File: src/rtl/load_unit_pkg.sv
// Shared load-unit definitions: funct3 load encodings, FSM state type, legality helper.
// Latency: none (package only).
// Backpressure: n/a.
package load_unit_pkg;

  localparam logic [2:0] F3_LB  = 3'b000;
  localparam logic [2:0] F3_LH  = 3'b001;
  localparam logic [2:0] F3_LW  = 3'b010;
  localparam logic [2:0] F3_LD  = 3'b011;
  localparam logic [2:0] F3_LBU = 3'b100;
  localparam logic [2:0] F3_LHU = 3'b101;
  localparam logic [2:0] F3_LWU = 3'b110;

  typedef enum logic [2:0] {
    IDLE   = 3'd0,
    ADDR   = 3'd1,
    REQ_LO = 3'd2,
    REQ_HI = 3'd3,
    DONE   = 3'd4,
    FAULT  = 3'd5
  } load_state_e;

  // LD/LWU only exist on a 64-bit datapath; 3'b111 is never a load.
  function automatic logic funct3_legal(input logic [2:0] f3, input int xlen);
    logic ok;
    case (f3)
      F3_LB, F3_LH, F3_LW, F3_LBU, F3_LHU: ok = 1'b1;
      F3_LD, F3_LWU:                       ok = (xlen == 64);
      default:                             ok = 1'b0;
    endcase
    return ok;
  endfunction

endpackage

File: src/rtl/load_unit_if.sv
// Memory read port of the load unit: request/address out, ack/data back.
// Latency: memory may ack in the same cycle as mem_req or any number of cycles later.
// Backpressure: requester holds mem_req and mem_addr until mem_ack.
interface load_unit_if #(
  parameter int XLEN = 32
);
  logic            mem_req;
  logic [XLEN-1:0] mem_addr;
  logic            mem_ack;
  logic [XLEN-1:0] mem_rdata;

  modport master (output mem_req, output mem_addr, input mem_ack, input mem_rdata);
  modport slave  (input mem_req, input mem_addr, output mem_ack, output mem_rdata);
endinterface

File: src/rtl/load_unit_extend.sv
// Lane selection and sign/zero extension of a load from a two-word window.
// Latency: combinational.
// Backpressure: none.
module load_extend
  import load_unit_pkg::*;
#(
  parameter int XLEN = 32
) (
  input  logic [XLEN-1:0]              lo,
  input  logic [XLEN-1:0]              hi,
  input  logic [$clog2(XLEN/8)-1:0]    byte_off,
  input  logic [2:0]                   funct3,
  output logic [XLEN-1:0]              result
);

  logic [2*XLEN-1:0] pair;
  logic [2*XLEN-1:0] shifted;

  // Little-endian: the addressed byte is moved to lane 0, upper lanes come from the next word.
  always_comb begin
    pair    = {hi, lo};
    shifted = pair >> {byte_off, 3'b000};
    result  = '0;
    case (funct3[1:0])
      2'b00:   result = funct3[2] ? XLEN'(shifted[7:0])  : XLEN'($signed(shifted[7:0]));
      2'b01:   result = funct3[2] ? XLEN'(shifted[15:0]) : XLEN'($signed(shifted[15:0]));
      2'b10:   result = funct3[2] ? XLEN'(shifted[31:0]) : XLEN'($signed(shifted[31:0]));
      default: result = shifted[XLEN-1:0];
    endcase
  end

endmodule

File: src/rtl/load_unit.sv
// Load unit: computes ea, fetches one or two aligned words, returns the extended lane.
// Latency: done 3 cycles after the start edge for one word at zero wait, 4 when split.
// Backpressure: mem_req/mem_addr held until mem_ack; ACK_TIMEOUT cycles without ack faults.
// Option MISALIGNED_LOAD_TRAP_EN: misaligned loads fault in ADDR instead of being split.
module load_unit
  import load_unit_pkg::*;
#(
  parameter int XLEN        = 32,
  parameter int ACK_TIMEOUT = 16
) (
  input  logic            clk,
  input  logic            reset,
  input  logic            start,
  input  logic [2:0]      funct3,
  input  logic [XLEN-1:0] base,
  input  logic [XLEN-1:0] offset,
  output logic            busy,
  output logic            done,
  output logic [XLEN-1:0] rdata,
  output logic            fault,
  load_unit_if.master     mem
);

  localparam int WB   = XLEN / 8;
  localparam int OFFW = $clog2(WB);
  localparam int TW   = $clog2(ACK_TIMEOUT + 1);
  localparam logic [TW-1:0] WAIT_LAST = TW'(ACK_TIMEOUT - 1);

  load_state_e     state;
  logic [2:0]      f3_q;
  logic [XLEN-1:0] ea_q;
  logic [XLEN-1:0] lo_q;
  logic [XLEN-1:0] hi_q;
  logic [TW-1:0]   wait_q;

  logic [3:0]      off4;
  logic [3:0]      size;
  logic            trap;
  logic            split;
  logic [XLEN-1:0] ext;

  assign off4 = 4'(ea_q[OFFW-1:0]);
  assign size = 4'd1 << f3_q[1:0];

`ifdef MISALIGNED_LOAD_TRAP_EN
  assign trap  = |(off4 & (size - 4'd1));
  assign split = 1'b0;
`else
  assign trap  = 1'b0;
  assign split = ({1'b0, off4} + {1'b0, size}) > 5'(WB);
`endif

  load_extend #(.XLEN(XLEN)) u_extend (
    .lo       (lo_q),
    .hi       (hi_q),
    .byte_off (ea_q[OFFW-1:0]),
    .funct3   (f3_q),
    .result   (ext)
  );

  // Load sequencer: all outputs registered; done/fault are single-cycle pulses.
  always_ff @(posedge clk or posedge reset) begin
    if (reset) begin
      state        <= IDLE;
      f3_q         <= '0;
      ea_q         <= '0;
      lo_q         <= '0;
      hi_q         <= '0;
      wait_q       <= '0;
      busy         <= 1'b0;
      done         <= 1'b0;
      fault        <= 1'b0;
      rdata        <= '0;
      mem.mem_req  <= 1'b0;
      mem.mem_addr <= '0;
    end else begin
      done  <= 1'b0;
      fault <= 1'b0;
      case (state)
        IDLE: begin
          if (start) begin
            f3_q  <= funct3;
            ea_q  <= base + offset;
            busy  <= 1'b1;
            state <= ADDR;
          end
        end
        ADDR: begin
          if (!funct3_legal(f3_q, XLEN) || trap) begin
            state <= FAULT;
          end else begin
            mem.mem_req  <= 1'b1;
            mem.mem_addr <= {ea_q[XLEN-1:OFFW], {OFFW{1'b0}}};
            wait_q       <= '0;
            state        <= REQ_LO;
          end
        end
        REQ_LO: begin
          if (mem.mem_ack) begin
            lo_q <= mem.mem_rdata;
            if (split) begin
              // Second beat; the address wraps to 0 past the top of memory.
              mem.mem_addr <= mem.mem_addr + XLEN'(WB);
              wait_q       <= '0;
              state        <= REQ_HI;
            end else begin
              mem.mem_req <= 1'b0;
              state       <= DONE;
            end
          end else if (wait_q == WAIT_LAST) begin
            mem.mem_req <= 1'b0;
            state       <= FAULT;
          end else begin
            wait_q <= wait_q + 1'b1;
          end
        end
        REQ_HI: begin
          if (mem.mem_ack) begin
            hi_q        <= mem.mem_rdata;
            mem.mem_req <= 1'b0;
            state       <= DONE;
          end else if (wait_q == WAIT_LAST) begin
            mem.mem_req <= 1'b0;
            state       <= FAULT;
          end else begin
            wait_q <= wait_q + 1'b1;
          end
        end
        DONE: begin
          rdata <= ext;
          done  <= 1'b1;
          busy  <= 1'b0;
          state <= IDLE;
        end
        FAULT: begin
          fault <= 1'b1;
          busy  <= 1'b0;
          state <= IDLE;
        end
        default: begin
          busy        <= 1'b0;
          mem.mem_req <= 1'b0;
          state       <= IDLE;
        end
      endcase
    end
  end

endmodule

File: src/flat_wrapper.sv
// flat-port wrapper written by rule: the top's interface ports become plain ports
module load_unit_flat import load_unit_pkg::*;
#(
  parameter int XLEN        = 32,
  parameter int ACK_TIMEOUT = 16
)
  (clk, reset, start, funct3, base, offset, busy, done, rdata, fault, mem_mem_req, mem_mem_addr, mem_mem_ack, mem_mem_rdata);
  load_unit_if #(.XLEN(XLEN)) mem_i ();
  input  logic clk;
  input  logic reset;
  input  logic start;
  input  logic [2:0] funct3;
  input  logic [XLEN-1:0] base;
  input  logic [XLEN-1:0] offset;
  output logic busy;
  output logic done;
  output logic [XLEN-1:0] rdata;
  output logic fault;
  output wire logic [$bits(mem_i.mem_req)-1:0] mem_mem_req;
  output wire logic [$bits(mem_i.mem_addr)-1:0] mem_mem_addr;
  input wire logic [$bits(mem_i.mem_ack)-1:0] mem_mem_ack;
  input wire logic [$bits(mem_i.mem_rdata)-1:0] mem_mem_rdata;
  assign mem_mem_req = mem_i.mem_req;
  assign mem_mem_addr = mem_i.mem_addr;
  assign mem_i.mem_ack = mem_mem_ack;
  assign mem_i.mem_rdata = mem_mem_rdata;
  load_unit #(.XLEN(XLEN), .ACK_TIMEOUT(ACK_TIMEOUT)) u_core (.clk(clk), .reset(reset), .start(start), .funct3(funct3), .base(base), .offset(offset), .busy(busy), .done(done), .rdata(rdata), .fault(fault), .mem(mem_i));
endmodule
File: config.mk
export PLATFORM = asap7
export DESIGN_NAME = load_unit_flat
export DESIGN_NICKNAME = d
export VERILOG_FILES = /design/src/rtl/load_unit_pkg.sv /design/src/rtl/load_unit_if.sv /design/src/rtl/load_unit_extend.sv /design/src/rtl/load_unit.sv /design/src/flat_wrapper.sv
export SDC_FILE = /design/constraint.sdc
export NUM_CORES = 1
export LEC_CHECK = 0
export BUFFER_PORTS_ARGS = -buffer_cell BUFx3_ASAP7_75t_R
export CORE_MARGIN = 1.5
export CORE_UTILIZATION = 25
export CORNER = BC
export CTS_CLUSTER_DIAMETER = 10
export DETAILED_ROUTE_END_ITERATION = 6
export PLACE_DENSITY = 0.42
export SKIP_LAST_GASP = 1
export SLEW_MARGIN = 20
export SYNTH_ARGS = -nofsm -noshare
export SYNTH_HDL_FRONTEND = slang
export SYNTH_HIERARCHICAL = 1
export SYNTH_MINIMUM_KEEP_SIZE = 0
export SYNTH_SLANG_ARGS = --single-unit
File: constraint.sdc
# times in ps, capacitances in fF
create_clock -name clk -period 320 [get_ports clk]
set_input_delay 32 -clock clk [delete_from_list [all_inputs] [get_ports clk]]
set_output_delay 32 -clock clk [all_outputs]
set_load 0.5 [all_outputs]
### After elaboration in Yosys (flattened, before gate mapping)

Cells that the tools add are included.

| operators by class | value |
|---|---|
| mux-type cells | 32 |
| add/subtract/negate cells | 4 |
| bitwise operators | 2 |
| equal/unequal tests | 18 |
| shifts and indexed selects | 2 |
| reductions and logical operators | 15 |
| order comparisons | 1 |

Operators with widths:

| cell | number |
|---|---|
| two-way mux 32 bit | 5 |
| one-hot mux 32 bit (2 select lines) | 2 |
| >> shifter 64 x 5 -> 32 bit | 1 |
| adder 32 x 3 -> 32 bit, second input constant | 1 |
| adder 32 bit | 1 |
| two-way mux 5 bit | 5 |
| two-way mux 3 bit | 6 |
| one-hot mux 5 bit (3 select lines) | 1 |
| equality test 3 bit, second input constant | 4 |
| one-hot mux 3 bit (4 select lines) | 1 |
| two-way mux 1 bit | 10 |
| equality test 3 x 2 -> 1 bit, second input constant | 3 |
| AND reduction 2 bit | 4 |
| AND reduction 4 bit | 2 |
| equality test 3 x 1 -> 1 bit, second input constant | 2 |
| logical NOT 3 bit | 2 |
| != test 2 bit, second input constant | 3 |
| OR reduction 3 bit | 2 |
| adder 2 x 4 -> 5 bit | 1 |
| adder 5 x 1 -> 5 bit, second input constant | 1 |
| equality test 5 x 4 -> 1 bit, second input constant | 1 |
| greater-than comparator 5 x 3 -> 1 bit, second input constant | 1 |
| OR reduction 5 bit | 1 |
| != test 2 x 1 -> 1 bit, second input constant | 2 |
| 11 further kinds | 12 |

| storage, ports and cells | value |
|---|---|
| logic and storage cells | 86 |
| output and inout port bits | 68 |
| bits in registers | 175 |
| input port bits | 103 |

### Depth between registers and ports, before layout

| depth | value |
|---|---|
| word-level depth | 6 |
| depth in mapped cells | 10 |
| gate-level depth less buffers | 10 |

### Modules after synthesis

The synthesis kept the hierarchy.

Modules (own cells, without submodules):

| module | area an instance (µm²) | cells an instance | sequential area each (µm²) | times used |
|---|---|---|---|---|
| load_unit | 154.563 | 1127 | 65.581 | 1 |
| load_extend | 24.276 | 247 | 0.000 | 1 |

### Least setup slack after synthesis

Ideal clock, no wire load.

| path | value |
|---|---|
| path kind | reg-to-reg |
| start point | reg u_core/mem.mem_addr[2] (netlist name) |
| end point | reg u_core/mem.mem_addr[31] (netlist name) |
| slack | 17.3 ps |
| arrival time | 297.5 ps |
| cell stages (with the launch flop) | 11 |
| required time | 314.8 ps |
| path buffers | 2 |
| library setup time | 5.2 ps |
| period minus slack after synthesis | 302.7 ps |
| path through | DFFASRHQNx1 OR5x1 OR5x1 BUFx3 OR4x1 OR4x1 BUFx6f OR3x1 OR3x1 AO21x1 OA21x2 |

| between the ends | value |
|---|---|
| word-level cells in the longest chain between the ends | 4 |

RTL lines:

| what | line | text |
|---|---|---|
| adder 32 x 3 -> 32 bit | load_unit.sv:103 | `mem.mem_addr <= mem.mem_addr + XLEN'(WB);` |
| two-way mux 32 bit | load_unit.sv:101 | `if (split) begin` |
| two-way mux 32 bit | load_unit.sv:99 | `if (mem.mem_ack) begin` |
| one-hot mux 32 bit (2 select lines) | load_unit.sv:79 | `case (state)` |

Every way passes these cells. The select of a mux whose other input is x is not followed.
A chain may end at the register's enable or synchronous reset.

### Worst setup path in the final report

| path | value |
|---|---|
| start point | reg u_core/mem.mem_addr[4] (netlist name) |
| end point | reg u_core/mem.mem_addr[31] (netlist name) |

| between the ends | value |
|---|---|
| word-level cells in the longest chain between the ends | 4 |

RTL lines:

| what | line |
|---|---|
| adder 32 x 3 -> 32 bit | load_unit.sv:103 |
| two-way mux 32 bit | load_unit.sv:101 |
| two-way mux 32 bit | load_unit.sv:99 |
| one-hot mux 32 bit (2 select lines) | load_unit.sv:79 |

Every way passes these cells. The select of a mux whose other input is x is not followed.

==> qor.yml <==
crit_path_end: "u_core/mem.mem_addr[31]$_DFFE_PP0P_"
path_buf_inv: 0
path_cells: "OR5x1 -> OR5x1 -> OR4x1 -> OR4x1 -> OR3x1 -> OR3x1 -> AO21x1 -> OA21x2"
p_int_mw: 3.58
r2r-end: "u_core/mem.mem_addr[31]$_DFFE_PP0P_"
fin_skew_ps: 8.50
drv_slew: 0
dieHeight_microns: 29.4
fp.dieArea_sq_um: 863
dr.pass1.iters: 4
seqPwrFrac_pct: 28.4
num-nets-final: 1823
layout_worst_path_cycle_share_pct: 90.6
grt_pass1_vias: 11700
grt_use_m3_pct: 11.7
drv_cap: 0
reg2reg_slack_ps: 30
cp_top_family: "simple AND/OR/NAND/NOR gates"
finalCriticalPeriod_ps: 290
grt_util_m2_pct: 16.7
grtUsagem4_pct: 2.00
crit_type: "reg -> reg"
avgSynthCellArea_sq_um: 0.130
min-delay-path-class: "in -> async"
rr_startpoint: "u_core/mem.mem_addr[4]$_DFFE_PP0P_"
wl_microns: 4740
placed_area_sq_um: 199
cts_root_buffer: "BUFx8"
cp_max_fo: 10
area_growth_pct: 21.8
power_density_nw_per_um2: 27200
netlist_instances: 1342
grt_pass1_wl_microns: 7000
drtIter0Drc: 300
vias: 13200
die_width_microns: 29.4
stdcell_area_sq_um: 212
busiest_layer: "M2"
startpoint: "u_core/mem.mem_addr[4]$_DFFE_PP0P_"
setup_violations: 0
io_buffer_count: 168
grt_max_degree: 68
crit_cells: 8
cts_tree: "built"
required_ps: 375
setup-tns-final_ps: 0
dp_hpwl_microns: 3680
post_cts_resized: 0
clk_path_buf_depth: 2
reg2regPathDepth: 8
start_util_pct: 25.2
h-tree-depth: 4
switchingPower_mw: 2.17
switching_share_pct: 37.8
grt.overflow.total: 0
outcome: "complete, no violations"
drc_errors: 0
num_rows: 97
cts_buffers: 17
wl_per_cell_microns: 2.40
p_total_mw: 5.75
track_usage_pct: 6.50
ios: 171
ir_drop_uv: 6450
layout-drive-gt1-share_pct: 45.1
clkPwrFrac_pct: 16.1
hold_viol_final: 0
cts.clk_slew.worst_paths_ps: 10
slowest_stage: "DFFASRHQNx1"
fin_hold_ws_ps: 5.21
netlist_area_sq_um: 174
power.leakage_nw: 121
ant_nets: 0
crit_path_max_incr_delay_ps: 49
clk_latency_ps: 64
timing.slew.headroom_pct: 53.6
rsz0062_at_grt: "no"
worst_pin_slew_ps: 148
yosys_warnings: 34
core_area_sq_um: 690
arrival_ps: 345
endpoint_kind: "flip-flop"
fmax_mhz: 3450
gp_congestion: 0.540
vias_per_cell: 6.68
startpoint_type: "flip-flop"
clock-sinks: 165
antenna_cells: 0
power_frac_comb_pct: 55.6
what timing repair did:
item / in CTS / in global routing
hold buffers: 73 / 0
endpoints found under the hold margin: 99 / 0
setup buffers: 0 / 0
through the flow:
step	setup WS, ps	std cells	utilization, %
after floorplan	17.3	1507	-
after global placement	33.8	1870	28.9
after detailed placement	33.1	1870	28.9
after CTS	32.1	1975	30.7
after global routing	24.0	1975	30.7
final	30.1	1975	30.7
placed cells by master, fill, tap and decap left out, drive strengths merged, types with 18 or more instances in the layout:
cell	n
OR2	80
NOR2	23
AO21	94
MAJ	26
AND2	74
AND3	25
BUF	293
TIEHI	165
AOI211	18
XOR2	41
NAND2	115
DFFASRHQN	165
OA21	163
AOI21	26
INV	196
OA211	54
OR3	52
XNOR2	21
layer usage:
| layer | vias up | wire [microns] |
|---|---|---|
| M5 | 0 | 121 |
| M4 | 109 | 310 |
| M2 | 7447 | 2200 |
| M3 | 548 | 2110 |
| M1 | 5090 | - |
| M7 | - | 0 |
| M6 | 0 | 0 |
sequential cells by signal, summed over array words and instances (netlist names):
name                 cells
u_core/busy              1
u_core/done              1
u_core/ea_q             32
u_core/f3_q              3
u_core/fault             1
u_core/hi_q             24
u_core/lo_q             32
u_core/mem.mem_addr     30
u_core/mem.mem_req       1
u_core/rdata            32
u_core/state             3
u_core/wait_q            5
worst min path at each step:
stage,from,to,slack [ps],depth (start not counted)
final,reset,u_core/hi_q[5]$_DFFE_PP0P_,5,4
after global routing,mem_mem_rdata[18],u_core/hi_q[18]$_DFFE_PP0P_,3,4
after CTS,mem_mem_rdata[26],u_core/lo_q[26]$_DFFE_PP0P_,2,4
after detailed placement,u_core/wait_q[2]$_DFFE_PP0P_,u_core/wait_q[2]$_DFFE_PP0P_,39,1
after global placement,u_core/wait_q[2]$_DFFE_PP0P_,u_core/wait_q[2]$_DFFE_PP0P_,38,1
after floorplan,mem_mem_rdata[0],u_core/lo_q[0]$_DFFE_PP0P_,37,1
power by group through the flow:
stage | Combinational, mW | Sequential [mW] | Clock (mW)
after global placement | 3.20 | 1.65 | 0
final | 3.20 | 1.63 | 0.926
after detailed placement | 3.20 | 1.65 | 0
after floorplan | 2.64 | 1.61 | 0
after global routing | 3.38 | 1.65 | 0.968
after CTS | 3.23 | 1.63 | 0.945
tightest hold or removal path: stages:
cell	delay [ps]
BUFx2	11
BUFx3	12
BUFx2	14
INVx3	21
final cells by class:
class / instances / area [sq um]
clock buffers: 22 / 6.14
clock inverters: 10 / 0.860
fillers: 3361 / 478
inverters: 186 / 8.19
multi-input cells: 911 / 96.7
flip-flops and latches: 165 / 62.5
well taps: 243 / 7.09
tie cells: 167 / 7.30
repair buffers: 271 / 23.0
Power figures use the tool's default switching activity.
